Note: the PDK is modified. The flow below ran on IHP SG13G2 with a modified .lib file, in which the cells' delays, pin capacitances and power were randomly rescaled. The results are therefore not those of the original IHP SG13G2. The other PDK files (.lef, .gds, wire RC) are unchanged.

==> config.mk <==
export PLATFORM = ihp-sg13g2
export DESIGN_NAME = seg7_scan_controller
export DESIGN_NICKNAME = d
export VERILOG_FILES = /design/src/rtl/seg7_pkg.sv /design/src/rtl/seg7_hex_decoder.sv /design/src/rtl/seg7_scan_controller.sv
export SDC_FILE = /design/constraint.sdc
export NUM_CORES = 1
export LEC_CHECK = 0
export ABC_AREA = 1
export BUFFER_PORTS_ARGS = -buffer_cell sg13g2_buf_4
export CORE_ASPECT_RATIO = 1.2
export CORE_UTILIZATION = 35
export CTS_CLUSTER_SIZE = 6
export DETAILED_ROUTE_END_ITERATION = 8
export LIB_FILES = /design/modified/sg13g2_stdcell_typ_1p20V_25C.lib
export PLACE_DENSITY = 0.63
export RECOVER_POWER = 100
export REMOVE_ABC_BUFFERS = 1
export SYNTH_ARGS = -nofsm -noshare
export SYNTH_HDL_FRONTEND = slang
export SYNTH_SLANG_ARGS = --single-unit
==> constraint.sdc <==
create_clock -name clk -period 0.94 [get_ports clk]
set_input_delay 0.094 -clock clk [delete_from_list [all_inputs] [get_ports clk]]
set_output_delay 0.094 -clock clk [all_outputs]
set_load 0.03 [all_outputs]
==> src/rtl/seg7_pkg.sv <==
// Shared definitions for the 7-segment display blocks: blanking constants,
// scan FSM states and the active-low hex-to-segment table.
package seg7_pkg;

    localparam logic [6:0] SEG_BLANK = 7'h7F;
    localparam logic [3:0] AN_OFF    = 4'hF;

    typedef enum logic [1:0] {
        IDLE  = 2'd0,
        BLANK = 2'd1,
        SHOW  = 2'd2
    } state_t;

    // Segment order {g,f,e,d,c,b,a}, 0 = segment lit.
    function automatic logic [6:0] hex_to_seg(input logic [3:0] hex);
        logic [6:0] seg;
        case (hex)
            4'h0:    seg = 7'h40;
            4'h1:    seg = 7'h79;
            4'h2:    seg = 7'h24;
            4'h3:    seg = 7'h30;
            4'h4:    seg = 7'h19;
            4'h5:    seg = 7'h12;
            4'h6:    seg = 7'h02;
            4'h7:    seg = 7'h78;
            4'h8:    seg = 7'h00;
            4'h9:    seg = 7'h10;
            4'hA:    seg = 7'h08;
            4'hB:    seg = 7'h03;
            4'hC:    seg = 7'h46;
            4'hD:    seg = 7'h21;
            4'hE:    seg = 7'h06;
            default: seg = 7'h0E;
        endcase
        return seg;
    endfunction

endpackage

==> src/rtl/seg7_hex_decoder.sv <==
// Combinational hex digit to active-low 7-segment pattern.
module seg7_hex_decoder
    import seg7_pkg::*;
(
    input  logic [3:0] hex_i,
    output logic [6:0] seg_o
);

    assign seg_o = hex_to_seg(hex_i);

endmodule

==> src/rtl/seg7_scan_controller.sv <==
// Scans a 16-bit hex value across a 4-digit common-anode display, with a
// blanked lead-in per digit slot and frame-aligned updates from a pending buffer.
module seg7_scan_controller
    import seg7_pkg::*;
#(
    parameter int TICK_DIV     = 50000,
    parameter int BLANK_CYCLES = 500
) (
    input  logic        clk,
    input  logic        rst,
    input  logic        en,
    input  logic        load_valid,
    output logic        load_ready,
    input  logic [15:0] value,
    input  logic [3:0]  dp_in,
    input  logic        lz_suppress,
    output logic [3:0]  an,
    output logic [6:0]  seg,
    output logic        dp,
    output logic        frame_done
);

    localparam int PW = (TICK_DIV > 1) ? $clog2(TICK_DIV) : 1;
    localparam logic [PW-1:0] PCNT_LAST  = PW'(TICK_DIV - 1);
    localparam logic [PW-1:0] BLANK_LAST = PW'(BLANK_CYCLES - 1);

    state_t        state_q;
    logic [PW-1:0] pcnt_q;
    logic [1:0]    idx_q;
    logic [15:0]   act_val_q;
    logic [3:0]    act_dp_q;
    logic [15:0]   pend_val_q;
    logic [3:0]    pend_dp_q;
    logic          pend_full_q;
    logic [3:0]    an_q;
    logic [6:0]    seg_q;
    logic          dp_q;
    logic          frame_done_q;

    logic          tick;
    logic          boundary;
    logic          load_fire;
    logic [3:0]    digit_sel;
    logic [6:0]    dec_seg;
    logic [3:0]    nz;
    logic [3:0]    lz_blank;
    logic [3:0]    an_d;
    logic [6:0]    seg_d;
    logic          dp_d;

    assign tick      = (state_q != IDLE) && (pcnt_q == PCNT_LAST);
    assign boundary  = tick && (idx_q == 2'd3);
    assign load_fire = load_valid && !pend_full_q;

    // A digit is blanked only if it and every digit above it are zero; digit 0 always shows.
    for (genvar gi = 0; gi < 4; gi++) begin : g_lz
        assign nz[gi] = |act_val_q[gi*4 +: 4];
        if (gi == 0) begin : g_d0
            assign lz_blank[gi] = 1'b0;
        end else begin : g_dk
            assign lz_blank[gi] = lz_suppress && !(|nz[3:gi]);
        end
    end

    assign digit_sel = act_val_q[{idx_q, 2'b00} +: 4];

    seg7_hex_decoder u_dec (
        .hex_i (digit_sel),
        .seg_o (dec_seg)
    );

    always_comb begin
        an_d  = AN_OFF;
        seg_d = SEG_BLANK;
        dp_d  = 1'b1;
        if (state_q == SHOW) begin
            an_d  = ~(4'b0001 << idx_q);
            seg_d = lz_blank[idx_q] ? SEG_BLANK : dec_seg;
            dp_d  = ~act_dp_q[idx_q];
        end
    end

    always_ff @(posedge clk) begin
        if (rst) begin
            state_q      <= IDLE;
            pcnt_q       <= '0;
            idx_q        <= '0;
            act_val_q    <= '0;
            act_dp_q     <= '0;
            pend_val_q   <= '0;
            pend_dp_q    <= '0;
            pend_full_q  <= 1'b0;
            an_q         <= AN_OFF;
            seg_q        <= SEG_BLANK;
            dp_q         <= 1'b1;
            frame_done_q <= 1'b0;
        end else begin
            an_q         <= an_d;
            seg_q        <= seg_d;
            dp_q         <= dp_d;
            frame_done_q <= boundary;

            // Pending can only be full or accepting, never both, so these never collide.
            if (boundary && pend_full_q) begin
                act_val_q   <= pend_val_q;
                act_dp_q    <= pend_dp_q;
                pend_full_q <= 1'b0;
            end else if (load_fire) begin
                pend_val_q  <= value;
                pend_dp_q   <= dp_in;
                pend_full_q <= 1'b1;
            end

            if (!en) begin
                state_q <= IDLE;
                pcnt_q  <= '0;
                idx_q   <= '0;
            end else begin
                case (state_q)
                    IDLE: begin
                        state_q <= BLANK;
                        pcnt_q  <= '0;
                        idx_q   <= '0;
                    end
                    BLANK: begin
                        pcnt_q <= pcnt_q + 1'b1;
                        if (pcnt_q == BLANK_LAST) begin
                            state_q <= SHOW;
                        end
                    end
                    SHOW: begin
                        if (tick) begin
                            pcnt_q  <= '0;
                            idx_q   <= idx_q + 2'd1;
                            state_q <= BLANK;
                        end else begin
                            pcnt_q <= pcnt_q + 1'b1;
                        end
                    end
                    default: begin
                        state_q <= IDLE;
                        pcnt_q  <= '0;
                        idx_q   <= '0;
                    end
                endcase
            end
        end
    end

    assign an         = an_q;
    assign seg        = seg_q;
    assign dp         = dp_q;
    assign frame_done = frame_done_q;
    assign load_ready = !pend_full_q;

endmodule

==> ihp-sg13g2_excerpts/config.mk <==
# Excerpt of ihp-sg13g2/config.mk
# A value set with ?= is a default, which the design's own settings replace.
export DONT_USE_CELLS += \
sg13g2_lgcp_1 \
sg13g2_sighold \
sg13g2_slgcp_1 \
sg13g2_dfrbp_2
export MIN_ROUTING_LAYER    ?= Metal2
export MAX_ROUTING_LAYER    ?= Metal5
==> ihp-sg13g2_excerpts/tech.lef <==
# Excerpt of ihp-sg13g2/lef/sg13g2_tech.lef
LAYER Metal1
  TYPE ROUTING ;
  DIRECTION HORIZONTAL ;
  PITCH 0.42 ;
  WIDTH 0.16 ;
END Metal1
LAYER Metal2
  TYPE ROUTING ;
  DIRECTION VERTICAL ;
  PITCH 0.48 ;
  WIDTH 0.20 ;
END Metal2
LAYER Metal3
  TYPE ROUTING ;
  DIRECTION HORIZONTAL ;
  PITCH 0.42 ;
  WIDTH 0.20 ;
END Metal3
LAYER Metal4
  TYPE ROUTING ;
  DIRECTION VERTICAL ;
  PITCH 0.48 ;
  WIDTH 0.20 ;
END Metal4
LAYER Metal5
  TYPE ROUTING ;
  DIRECTION HORIZONTAL ;
  PITCH 0.42 ;
  WIDTH 0.20 ;
END Metal5
# Excerpt of ihp-sg13g2/lef/sg13g2_stdcell.lef
SITE CoreSite
  CLASS CORE ;
  SIZE 0.48 BY 3.78 ;
END CoreSite
==> ihp-sg13g2_excerpts/setRC.tcl <==
# Excerpt of ihp-sg13g2/setRC.tcl
# Resistance in kohm and capacitance in pF, per um of wire. Final timing uses extracted values instead.
set_layer_rc -layer Metal2 -resistance 2.53519E-03 -capacitance 1.69121E-04
set_layer_rc -layer Metal3 -resistance 1.54329E-03 -capacitance 1.82832E-04
set_layer_rc -layer Metal4 -resistance 6.31424E-04 -capacitance 1.66454E-04
set_layer_rc -layer Metal5 -resistance 6.84051E-04 -capacitance 8.57431E-05
set_wire_rc -signal -resistance 2.07259E-03 -capacitance 1.73072E-04
set_wire_rc -clock -resistance 2.48603E-03 -capacitance 1.44812E-04
==> ihp-sg13g2_excerpts/modified/cells.lib <==
/* Modified .lib (not the original IHP SG13G2 values) */
/* An excerpt, not the whole library; the values are the modified ones that the flow read. It holds,
   for a selection of cell families, the type with the most instances after synthesis of run 1. Some
   cells of the worst setup path after synthesis of run 1 are included. Some of that path's arcs
   have their delay table, with only the index points near the path's slews and loads. The other
   tables are samples, cut to their first index points. Everything else is left out. */
/* /design/modified/sg13g2_stdcell_typ_1p20V_25C.lib (modified) */
library (sg13g2_stdcell_typ_1p20V_25C) {
  delay_model : table_lookup;
  capacitive_load_unit (1,pf);
  leakage_power_unit : "1pW";
  time_unit : "1ns";
  voltage_unit : "1V";
  input_threshold_pct_fall : 50;
  input_threshold_pct_rise : 50;
  nom_voltage : 1.2;
  output_threshold_pct_fall : 50;
  output_threshold_pct_rise : 50;
  slew_lower_threshold_pct_fall : 20;
  slew_lower_threshold_pct_rise : 20;
  slew_upper_threshold_pct_fall : 80;
  slew_upper_threshold_pct_rise : 80;
  power_lut_template (POWER_7x7ds1) {
    variable_1 : input_transition_time;
    variable_2 : total_output_net_capacitance;
  }
  lu_table_template (TIMING_DELAY_7x7ds1) {
    variable_1 : input_net_transition;
    variable_2 : total_output_net_capacitance;
  }
  power_lut_template (passive_POWER_7x1ds1) {
    variable_1 : input_transition_time;
  }
  cell (sg13g2_a21oi_1) {
    area : 9.072;
    cell_leakage_power : 92.7264;
    pin (Y) {
      direction : "output";
      function : "!((A1*A2)+B1)";
      max_capacitance : 0.3;
      timing () {
        related_pin : "A1";
        timing_sense : negative_unate;
        timing_type : combinational;
        cell_rise (TIMING_DELAY_7x7ds1) {
          index_1 ("0.0186, 0.0966, 0.174");
          index_2 ("0.001, 0.0234, 0.039");
          values ( \
            "0.0351826, 0.134027, 0.201552", \
            "0.0544859, 0.158371, 0.226214", \
            "0.0650524, 0.178839, 0.247545" \
          );
        }
      }
    }
    pin (A1) {
      direction : "input";
      capacitance : 0.00322489;
    }
    pin (A2) {
      direction : "input";
      capacitance : 0.00326295;
    }
    pin (B1) {
      direction : "input";
      capacitance : 0.00307977;
    }
  }
  cell (sg13g2_buf_1) {
    area : 7.2576;
    cell_leakage_power : 147.825;
    pin (X) {
      direction : "output";
      function : "A";
      max_capacitance : 0.3;
      timing () {
        related_pin : "A";
        timing_sense : positive_unate;
        timing_type : combinational;
        cell_rise (TIMING_DELAY_7x7ds1) {
          index_1 ("0.0186, 0.0966, 0.174");
          index_2 ("0.001, 0.0234, 0.039");
          values ( \
            "0.0492039, 0.114162, 0.157302", \
            "0.0821446, 0.147736, 0.190946", \
            "0.10275, 0.169071, 0.2122" \
          );
        }
      }
    }
    pin (A) {
      direction : "input";
      capacitance : 0.00271607;
    }
  }
  cell (sg13g2_dfrbpq_1) {
    area : 48.9888;
    cell_leakage_power : 347.151;
    pin (Q) {
      direction : "output";
      function : "IQ";
      max_capacitance : 0.3;
      timing () {
        related_pin : "CLK";
        timing_sense : non_unate;
        timing_type : rising_edge;
        cell_rise (TIMING_DELAY_7x7ds1) {
          index_1 ("0.0186, 0.0966");
          index_2 ("0.001, 0.0234");
          values ( \
            "0.12036, 0.170598", \
            "0.14929, 0.199971" \
          );
        }
      }
    }
    pin (CLK) {
      direction : "input";
      capacitance : 0.00235423;
      internal_power () {
        rise_power (passive_POWER_7x1ds1) {
          index_1 ("0.0186, 0.0966");
          values ( \
            "0.00751182, 0.00724914" \
          );
        }
      }
    }
    pin (D) {
      direction : "input";
      capacitance : 0.00120668;
    }
    pin (RESET_B) {
      direction : "input";
      capacitance : 0.00432366;
    }
    ff (IQ,IQN) {
      clear : "RESET_B'";
      clocked_on : "CLK";
      next_state : "D";
    }
  }
  cell (sg13g2_inv_1) {
    area : 5.4432;
    cell_leakage_power : 42.2121;
    pin (Y) {
      direction : "output";
      function : "!(A)";
      max_capacitance : 0.3;
      timing () {
        related_pin : "A";
        timing_sense : negative_unate;
        timing_type : combinational;
        cell_rise (TIMING_DELAY_7x7ds1) {
          index_1 ("0.0186, 0.0966, 0.174");
          index_2 ("0.001, 0.0234, 0.039");
          values ( \
            "0.0180969, 0.0747093, 0.112761", \
            "0.0350534, 0.112094, 0.151661", \
            "0.0435242, 0.141706, 0.185889" \
          );
        }
      }
      internal_power () {
        related_pin : "A";
        rise_power (POWER_7x7ds1) {
          index_1 ("0.0186, 0.0966, 0.174");
          index_2 ("0.001, 0.0234, 0.039");
          values ( \
            "0.00171576, 0.00220636, 0.00219961", \
            "0.00171525, 0.00193326, 0.00201989", \
            "0.00192258, 0.00187032, 0.00192265" \
          );
        }
      }
    }
    pin (A) {
      direction : "input";
      capacitance : 0.00358431;
    }
  }
  cell (sg13g2_nand2_1) {
    area : 7.2576;
    cell_leakage_power : 79.6207;
    pin (Y) {
      direction : "output";
      function : "!(A*B)";
      max_capacitance : 0.3;
    }
    pin (A) {
      direction : "input";
      capacitance : 0.00251076;
    }
    pin (B) {
      direction : "input";
      capacitance : 0.00259096;
    }
  }
  cell (sg13g2_nand2_2) {
    area : 10.8864;
    pin (Y) {
      direction : "output";
      function : "!(A*B)";
      max_capacitance : 0.6;
      timing () {
        related_pin : "A";
        timing_sense : negative_unate;
        timing_type : combinational;
        cell_fall (TIMING_DELAY_7x7ds1) {
          index_1 ("0.0186, 0.0966, 0.174");
          index_2 ("0.001, 0.0468, 0.078");
          values ( \
            "0.021652, 0.10022, 0.152088", \
            "0.0379581, 0.13251, 0.185009", \
            "0.0471583, 0.160558, 0.216277" \
          );
        }
      }
      timing () {
        related_pin : "B";
        timing_sense : negative_unate;
        timing_type : combinational;
        cell_fall (TIMING_DELAY_7x7ds1) {
          index_1 ("0.0186, 0.0966");
          index_2 ("0.001, 0.0468");
          values ( \
            "0.026161, 0.103884", \
            "0.0447373, 0.132719" \
          );
        }
      }
    }
    pin (A) {
      direction : "input";
      capacitance : 0.00486471;
    }
    pin (B) {
      direction : "input";
      capacitance : 0.00497042;
    }
  }
  cell (sg13g2_nor2_1) {
    area : 7.2576;
    cell_leakage_power : 97.0205;
    pin (Y) {
      direction : "output";
      function : "!(A+B)";
      max_capacitance : 0.3;
      internal_power () {
        related_pin : "B";
        rise_power (POWER_7x7ds1) {
          index_1 ("0.0186, 0.0966");
          index_2 ("0.001, 0.0234, 0.039");
          values ( \
            "0.00242614, 0.00287993, 0.00288265", \
            "0.00233554, 0.00260482, 0.0026434" \
          );
        }
      }
    }
    pin (A) {
      direction : "input";
      capacitance : 0.0040137;
    }
    pin (B) {
      direction : "input";
      capacitance : 0.00385316;
    }
  }
  cell (sg13g2_nor2b_1) {
    area : 9.072;
    pin (Y) {
      direction : "output";
      function : "!(A+!B_N)";
      max_capacitance : 0.3;
      timing () {
        related_pin : "B_N";
        timing_sense : positive_unate;
        timing_type : combinational;
        cell_rise (TIMING_DELAY_7x7ds1) {
          index_1 ("0.0186, 0.0966, 0.174");
          index_2 ("0.001, 0.0234");
          values ( \
            "0.04601, 0.130047", \
            "0.0674746, 0.15167", \
            "0.081273, 0.165585" \
          );
        }
      }
    }
    pin (A) {
      direction : "input";
      capacitance : 0.00385899;
    }
    pin (B_N) {
      direction : "input";
      capacitance : 0.00299103;
    }
  }
  cell (sg13g2_nor3_2) {
    area : 16.3296;
    pin (Y) {
      direction : "output";
      function : "!(A+B+C)";
      max_capacitance : 0.6;
      timing () {
        related_pin : "C";
        timing_sense : negative_unate;
        timing_type : combinational;
        cell_rise (TIMING_DELAY_7x7ds1) {
          index_1 ("0.0186, 0.0966, 0.174, 0.3294");
          index_2 ("0.001, 0.0468, 0.078");
          values ( \
            "0.0296307, 0.162257, 0.250086", \
            "0.0444975, 0.181017, 0.269305", \
            "0.0536263, 0.200607, 0.288858", \
            "0.0661683, 0.238597, 0.329526" \
          );
        }
      }
    }
    pin (A) {
      direction : "input";
      capacitance : 0.00760279;
    }
    pin (B) {
      direction : "input";
      capacitance : 0.00759238;
    }
    pin (C) {
      direction : "input";
      capacitance : 0.00735484;
    }
  }
  cell (sg13g2_o21ai_1) {
    area : 9.072;
    cell_leakage_power : 173.497;
    pin (Y) {
      direction : "output";
      function : "!((A1+A2)*B1)";
      max_capacitance : 0.3;
      timing () {
        related_pin : "A1";
        timing_sense : negative_unate;
        timing_type : combinational;
        cell_rise (TIMING_DELAY_7x7ds1) {
          index_1 ("0.0186, 0.0966, 0.174");
          index_2 ("0.001, 0.0234");
          values ( \
            "0.0728572, 0.243753", \
            "0.10393, 0.279075", \
            "0.124134, 0.309304" \
          );
        }
      }
    }
    pin (A1) {
      direction : "input";
      capacitance : 0.00340527;
    }
    pin (A2) {
      direction : "input";
      capacitance : 0.00337401;
    }
    pin (B1) {
      direction : "input";
      capacitance : 0.00324173;
    }
  }
  cell (sg13g2_or4_1) {
    area : 14.5152;
    cell_leakage_power : 129.073;
    pin (X) {
      direction : "output";
      function : "(A+B+C+D)";
      max_capacitance : 0.3;
      timing () {
        related_pin : "A";
        timing_sense : positive_unate;
        timing_type : combinational;
        cell_rise (TIMING_DELAY_7x7ds1) {
          index_1 ("0.0186, 0.0966");
          index_2 ("0.001, 0.0234, 0.039");
          values ( \
            "0.0520135, 0.105637, 0.13966", \
            "0.0851851, 0.138691, 0.172725" \
          );
        }
      }
    }
    pin (A) {
      direction : "input";
      capacitance : 0.00287251;
    }
    pin (B) {
      direction : "input";
      capacitance : 0.00277184;
    }
    pin (C) {
      direction : "input";
      capacitance : 0.00273547;
    }
    pin (D) {
      direction : "input";
      capacitance : 0.00264434;
    }
  }
  cell (sg13g2_tiehi) {
    area : 7.2576;
    cell_leakage_power : 58.6468;
    pin (L_HI) {
      direction : "output";
      function : "1";
    }
  }
  cell (sg13g2_xnor2_1) {
    area : 14.5152;
    cell_leakage_power : 192.819;
    pin (Y) {
      direction : "output";
      function : "!(A^B)";
      max_capacitance : 0.3;
      timing () {
        related_pin : "A";
        timing_sense : non_unate;
        timing_type : combinational;
        cell_rise (TIMING_DELAY_7x7ds1) {
          index_1 ("0.0186, 0.0966");
          index_2 ("0.001, 0.0234, 0.039");
          values ( \
            "0.0369893, 0.126762, 0.187916", \
            "0.0557177, 0.148636, 0.210038" \
          );
        }
      }
    }
    pin (A) {
      direction : "input";
      capacitance : 0.00573423;
    }
    pin (B) {
      direction : "input";
      capacitance : 0.00519008;
    }
  }
}
The following results are with the modified .lib, not the original.
# The excerpt's cells in the synthesized netlist of run 1
synth_cells_by_type:
  columns: ["lib_cell", "n", "area_um2"]
  rows:
  - ["nor2_1", 83, 602.4]
  - ["dfrbpq_1", 74, 3625.2]
  - ["inv_1", 58, 315.7]
  - ["nand2_1", 38, 275.8]
  - ["a21oi_1", 30, 272.2]
  - ["o21ai_1", 26, 235.9]
  - ["buf_1", 12, 87.1]
  - ["nor2b_1", 5, 45.4]
  - ["nor3_2", 4, 65.3]
  - ["xnor2_1", 3, 43.5]
  - ["nand2_2", 3, 32.7]
  - ["or4_1", 1, 14.5]
  - ["tiehi", 1, 7.3]
  - ["other types (8)", 68, 645.8]
  - ["all cells", 406, 6268.6]

# Slew, load and delay along the worst setup path after synthesis of run 1
# No wires, ideal clock.
synth_launch:
  kind: "reg-to-reg"
  launch_clock_arrival_ns: 0.0000
synth_path_arcs:
  columns: ["lib_cell", "arc", "edge_in_out", "input_transition_ns", "output_load_pF", "cell_delay_ns", "t_out_ns"]
  rows:
  - ["dfrbpq_1", "CLK to Q", "rise to rise", 0.0000, 0.0131, 0.1406, 0.1406]
  - ["nand2_2", "B to Y", "rise to fall", 0.0490, 0.0181, 0.0640, 0.2045]
  - ["nor3_2", "C to Y", "fall to rise", 0.0526, 0.0212, 0.0954, 0.2999]
  - ["nand3_1", "A to Y", "rise to fall", 0.1084, 0.0158, 0.1338, 0.4336]
  - ["nor3_2", "C to Y", "fall to rise", 0.1245, 0.0130, 0.0844, 0.5180]
  - ["nand3_1", "A to Y", "rise to fall", 0.0830, 0.0144, 0.1187, 0.6367]
  - ["nor3_2", "C to Y", "fall to rise", 0.1138, 0.0154, 0.0902, 0.7269]
  - ["nand2_2", "A to Y", "rise to fall", 0.0911, 0.0073, 0.0496, 0.7765]
  - ["nand2_2", "A to Y", "fall to rise", 0.0366, 0.0030, 0.0218, 0.7983]
  - ["nor2b_1", "B_N to Y", "rise to rise", 0.0173, 0.0012, 0.0464, 0.8447]
synth_path_end:
  t_arrival_ns: 0.8447
  t_required_ns: 0.8510
  slack_ns: 0.0063

The following results are with the modified .lib, not the original.
==> results.py, run 1 <==
metrics = {
    "timing": {
        "fin_setup_tns_ns": -0.224,
        "drv_fanout": 1,
        "tightest_slew_ns": 0.206,
        "final-setup-viol-count": 12,
        "fmax_mhz": 1010,
        "finalCritPeriodShare_pct": 105,
        "fin_worst_skew_ns": 0.00880,
        "fin_crit_ns": 0.987,
        "hold_violations": 0,
        "drv_slew": 0,
        "setup_ws_ns": -0.0468,
        "relSlewSlack_pct": 91.8,
        "rsz0062_at_grt": "true",
    },
    "clock_network": {
        "path_clk_slew_ns": 0.03,
        "htree_levels": 4,
        "cts_root_buf": "buf_8",
        "insertion_delay_ns": 0.32,
        "cts_made_buffers": 17,
        "cts_tree": "done",
        "max-clock-path-buffers": 2,
        "cts.sinks": 74,
    },
    "setup_path": {
        "reg2reg_from": "pcnt_q[10]",
        "required_ns": 1.16,
        "critPathKind": "flip-flop to flip-flop",
        "r2r_cells": 9,
        "timing.rr.end": "act_val_q[3]",
        "arrival_ns": 1.21,
        "startpoint_type": "flip-flop",
        "crit_path_end_kind": "flip-flop",
        "reg2reg_slack_ns": -0.05,
        "path_max_fanout": 8,
    },
    "synthesis": {
        "synth_seq_cells": 74,
        "synth.avg_cell_area_um2": 15.4,
        "syn_inst": 406,
        "syn-cell-area_um2": 6270,
        "yosys.area.top_type_share_pct": 57.8,
        "yosysSeqAreaShare_pct": 57.8,
        "synth.area.top_cells": "dfrbpq_1 (58%), nor2_1 (9.6%), nor3_1 (5.9%)",
        "yosysUniqueCellTypes": 21,
        "yosys_warnings": 1,
        "yosysTopAreaCell": "dfrbpq_1",
    },
    "place": {
        "gp_congestion": 0.469,
        "placed_area_um2": 7720,
        "detailedPlacementHpwl_mm": 8.55,
        "io_buffers": 38,
        "dp_cells": 562,
    },
    "pwr": {
        "powerDensity_nw_per_um2": 799,
        "total_power_w": 0.00720,
        "power.leakage_nw": 592,
        "ir_drop_v": 0.0134,
    },
    "global_routing": {
        "antenna_found_initial": 0,
        "grt_pass1_wl_mm": 18.2,
        "gr-usage-all-layers_pct": 5.61,
        "grt_overflow": 0,
        "grt_pass1_vias": 3176,
        "grt_start_max_net_pins": 17,
    },
    "detailed_routing": {
        "drt_wl_total_mm": 11.1,
        "route.detailed.drc": 0,
        "drtIter0Drc": 137,
        "dr.pass1.iters": 4,
        "ant_nets": 0,
        "routed_via_density": 4.97,
        "post_drt_wl_per_cell_um": 18.0,
        "vias": 3052,
    },
    "run_status": {
        "violations": "fanout limit, setup timing",
        "status": "finished, violations left",
    },
    "die": {
        "dieArea_um2": 28500,
        "io_pins": 39,
        "die_h_um": 182,
        "design.core.area_um2": 17400,
        "rows": 38,
        "tapCellCount": 0,
        "die_w_um": 157,
        "initial_utilization_pct": 35.9,
    },
    "layout": {
        "final_cell_mix": "tiehi (74), nor2_1 (71), buf_1 (69), dfrbpq_1 (65), inv_1 (50)",
        "final_nets": 635,
        "diodes": 0,
        "drive_gt1_share_pct": 16.9,
        "syn_to_final_growth_pct": 43.8,
        "final_common_cell": "tiehi",
        "fin_area_um2": 9020,
        "stdcell_count": 614,
    },
    "run": {
        "drv_cap": 0,
    },
    "min_path": {
        "hold_end": "seg[6]",
        "hold_class": "input port to flip-flop",
        "hold_path_startpoint": "rst",
        "hold_depth": 4,
    },
}
## synthesized netlist by cell type (all sizes together)
cell    count
a21oi      30
a22oi       4
buf        14
dfrbpq     74
inv        58
nand2      41
nand2b      3
nand3       9
nand3b      3
nand4       3
nor2       83
nor2b       5
nor3       45
nor4        3
o21ai      26
or4         1
tiehi       1
xnor2       3
## metrics by stage
stage / hold WS, ns / util [%] / setup slack (ns)
after floorplan: 0.135 / - / -0.321
after global placement: 0.206 / 44.3 / -0.0441
after detailed placement: 0.207 / 44.3 / -0.0930
after CTS: 0.00695 / 51.1 / 0.00333
after global routing: 0.0363 / 51.7 / -0.0925
final: 0.0516 / 51.7 / -0.0468
## where the power goes
part           switching, W  total (W)  internal (W)
clock network       0.00108    0.00398       0.00289
registers         0.0000292    0.00294       0.00291
logic              0.000142   0.000292      0.000150
## worst max-delay path, cell delays in order, from the launching register on
cell and delay (ns):
dfrbpq_2 0.14, nor4_2 0.11, nand4_1 0.11, nor2_1 0.07, nand2_2 0.06, nor3_2 0.12
buf_8 0.12, buf_16 0.08, nor2_1 0.02, nor3_1 0.06
## worst max path at each step
stage | depth (start not counted) | endpoint | slack (ns) | startpoint
after floorplan | 8 | act_dp_q[0] | -0.32 | pcnt_q[10]
after global placement | 9 | act_val_q[8] | -0.04 | pcnt_q[10]
after detailed placement | 9 | act_val_q[3] | -0.09 | pcnt_q[10]
after CTS | 9 | pcnt_q[15] | 0.003 | pcnt_q[0]
after global routing | 9 | act_dp_q[3] | -0.09 | pcnt_q[10]
final | 9 | act_val_q[3] | -0.05 | pcnt_q[10]
## final cells by class
type	count	area, um^2
tie	74	537
multi-input combinational	259	2310
sequential	74	3640
clock buffer	23	793
timing repair buffer	126	1400
fill	1006	8430
inverter	58	330
## routing by layer
metal | wire, um | GRT usage (%) | vias to the layer above
Metal5 | 0 | 0 | -
Metal4 | 219 | 0 | 0
Metal3 | 4320 | 8.16 | 40
Metal2 | 6540 | 14.9 | 1305
Metal1 | - | - | 1707
## sequential cells by signal (all words and copies together), names as in the netlist
signal	cells
seg	7
dp	1
idx_q	2
pcnt_q	16
act_val_q	16
pend_full_q	1
pend_val_q	16
state_q	2
pend_dp_q	4
frame_done	1
act_dp_q	4
an	4
## cells by family (layout without fill, tap and decap cells)
logic type | count (synthesis) | after routing | share of synthesized area [%]
other | 1 | 74 | 0.116
and+or+nand+nor | 196 | 196 | 25.8
DFF | 74 | 74 | 57.8
xor gates and xnor gates | 3 | 3 | 0.695
AOI/OAI and AO/OA | 60 | 60 | 8.80
buffers and inverters | 72 | 207 | 6.72
## what timing repair did
item	4_1_cts	5_1_grt
resized for setup	10	45
hold buffers	21	0
setup endpoints to repair	21	36
setup buffers	3	5
hold endpoints to repair	21	0
pin swaps	4	23
No activity file was read; power rests on OpenSTA's default activity.
==> run 2: changes to the inputs <==
--- a/config.mk
+++ b/config.mk
@@ -5,10 +5,11 @@
 export SDC_FILE = /design/constraint.sdc
 export NUM_CORES = 1
 export LEC_CHECK = 0
-export ABC_AREA = 1
+export ABC_AREA = 0
 export BUFFER_PORTS_ARGS = -buffer_cell sg13g2_buf_4
 export CORE_ASPECT_RATIO = 1.2
 export CORE_UTILIZATION = 35
+export CTS_BUF_LIST = sg13g2_buf_2 sg13g2_buf_4 sg13g2_buf_8
 export CTS_CLUSTER_SIZE = 6
 export DETAILED_ROUTE_END_ITERATION = 8
 export LIB_FILES = /design/modified/sg13g2_stdcell_typ_1p20V_25C.lib
The following results are with the modified .lib, not the original.
==> run 2 against run 1 <==
The run still ends with fanout limit, setup timing unresolved; clock skew about the same; wire length decreased by 2.3%; clock power down 40%; die area up 2.9%; via count fell by 7.6%; final area shrank 3.1%; synthesized cell count decreased by 14%; synthesized area grew 3.6%; first-iteration DRC count down 12%; worst setup slack improved by 0.040 ns; critical endpoint is now act_dp_q[3].
==> results.py, run 2 <==
metrics = {
    "layout": {
        "fin_area_um2": 8740,
        "drive_gt1_share_pct": 13.8,
        "final_core_util_pct": 47.9,
        "final_cell_mix": "tiehi (74), dfrbpq_1 (70), buf_1 (60), nand2_1 (59)",
        "final_nets": 570,
        "final_common_cell": "tiehi",
        "diodes": 0,
        "syn_to_final_growth_pct": 34.5,
        "reg_top3": "act_val_q: 16 flops, pcnt_q: 16 flops, pend_val_q: 16 flops",
    },
    "timing": {
        "fin_crit_ns": 0.947,
        "rsz0062_at_grt": "true",
        "drv_slew": 0,
        "drv_fanout": 1,
        "tightest_slew_ns": 0.188,
        "fin_worst_skew_ns": 0.00888,
        "fin_setup_tns_ns": -0.00974,
        "finalCritPeriodShare_pct": 101,
        "relSlewSlack_pct": 92.5,
        "hold_violations": 0,
        "setup_ws_ns": -0.00652,
        "fmax_mhz": 1060,
        "final-setup-viol-count": 2,
    },
    "setup_path": {
        "crit_path_end_kind": "flip-flop",
        "arrival_ns": 1.09,
        "crit_path_top_delay_cell": "and4_2",
        "required_ns": 1.09,
        "critPathMaxStageDelay_ns": 0.19,
        "path_cells": "and4_2, nand3_1, nor4_2, buf_8, buf_1, mux2_2, nor2b_1",
        "path_max_fanout": 7,
        "crit_family": "simple AND/OR/NAND/NOR gates",
        "critPathKind": "flip-flop to flip-flop",
        "startpoint_type": "flip-flop",
        "path_buf_inv": 2,
    },
    "synthesis": {
        "synth.avg_cell_area_um2": 18.5,
        "syn-cell-area_um2": 6500,
        "yosysTopAreaCell": "dfrbpq_1",
        "yosysUniqueCellTypes": 33,
        "yosysSeqAreaShare_pct": 55.8,
        "synth.area.top_cells": "dfrbpq_1 (56%), nand2_1 (6.6%), mux2_1 (5.6%)",
        "synth-main-ff-cell": "dfrbpq_1",
        "yosys.area.top_type_share_pct": 55.8,
        "synth_common_cells": "dfrbpq_1 (74), nand2_1 (59), nor2b_1 (27)",
        "syn_inst": 351,
        "yosys_warnings": 1,
        "synth_seq_cells": 74,
        "yosys.cell_count.top_type": "dfrbpq_1",
    },
    "pwr": {
        "total_power_w": 0.00557,
        "power.leakage_nw": 649,
        "ir_drop_v": 0.00608,
        "powerDensity_nw_per_um2": 638,
    },
    "detailed_routing": {
        "drt_wl_total_mm": 10.8,
        "post_drt_wl_per_cell_um": 19.7,
        "ant_nets": 0,
        "routed_via_density": 5.13,
        "drtIter0Drc": 121,
        "route.detailed.drc": 0,
        "dr.pass1.iters": 4,
        "vias": 2819,
    },
    "clock_network": {
        "cts_made_buffers": 17,
        "path_clk_slew_ns": 0.03,
        "cts.sinks": 74,
        "max-clock-path-buffers": 2,
        "cts_tree": "done",
        "htree_levels": 4,
        "cts_root_buf": "buf_8",
        "insertion_delay_ns": 0.24,
    },
    "global_routing": {
        "metal3_usage_pct": 8.00,
        "gr-usage-metal2_pct": 14.1,
        "grt_util_metal4_pct": 0,
        "antenna_found_initial": 0,
        "grt-busiest-layer": "Metal2",
        "grt_overflow": 0,
        "grt_start_max_net_pins": 17,
        "grt_pass1_vias": 2922,
        "grt_pass1_wl_mm": 17.7,
        "gr-usage-all-layers_pct": 5.31,
    },
    "die": {
        "rows": 39,
        "die_w_um": 159,
        "die_h_um": 184,
        "dieArea_um2": 29400,
        "io_pins": 39,
        "initial_utilization_pct": 35.6,
        "tapCellCount": 0,
        "design.core.area_um2": 18300,
    },
    "place": {
        "placed_area_um2": 7980,
        "gp_congestion": 0.476,
        "dp_worst_setup_slack_ns": -0.0410,
        "detailedPlacementHpwl_mm": 8.41,
        "io_buffers": 38,
    },
    "min_path": {
        "hold_class": "input port to flip-flop",
    },
    "run_status": {
        "status": "finished, violations left",
        "violations": "fanout limit, setup timing",
    },
    "run": {
        "drv_cap": 0,
    },
}
==> run 2: cell count changes in the layout (fill, tap and decap cells not counted), moves of 16 or more <==
cell,delta
buf_16,-16
inv_1,-44
buf_8,+18
o21ai_1,-17
mux2_1,+20
nor3_1,-27
nand2_1,+24
nor2b_1,+23
nor2_1,-50
==> run 2: final timing paths <==
kind | from | slack (ns) | end | depth (start not counted)
max reg2reg | pcnt_q[3] | -0.007 | act_dp_q[3] | 7
min reg2reg | pend_val_q[9] | 0.22 | pend_val_q[9] | 2
min | rst | 0.007 | frame_done | 2
max | pcnt_q[3] | -0.007 | act_dp_q[3] | 7
==> run 2: final cells by class <==
type	instances	area, um^2
clock buffers	23	455
flip-flops and latches	74	3630
multi-input cells	250	2670
tie cells	74	537
repair buffers	121	1400
fillers	1080	9520
inverters	7	39.9
==> run 2: routing by layer <==
| metal | wire [um] | up-vias |
|---|---|---|
| Metal1 | - | 1584 |
| Metal2 | 6230 | 1202 |
| Metal3 | 4430 | 33 |
| Metal4 | 168 | 0 |
| Metal5 | 0 | - |
==> run 2: cells by family after synthesis <==
logic type	share of synthesized area (%)
mux	8.82
compound gates	5.33
other cells	0.112
simple gates	22.9
buf+inv	3.46
xor+xnor	3.57
flops	55.8
==> run 2: stage by stage <==
step | hold WS (ns) | instances
finish | 0.00652 | 549
detailed placement | 0.221 | 500
CTS | -0.00419 | 545
global placement | 0.217 | 500
global route | 0.00339 | 549
floorplan | 0.131 | 405
==> run 2: repair_timing <==
action	in CTS	in global routing
setup buffers	1	4
resized for setup	1	9
pin swaps	2	10
hold endpoints to repair	20	0
setup endpoints to repair	18	35
hold buffers	21	0
==> run 2: power by group <==
group	switching [W]	total (W)	internal, W
sequential	0.0000204	0.00291	0.00289
clock	0.000810	0.00239	0.00158
combinational	0.000129	0.000275	0.000145
total	0.000959	0.00557	0.00461
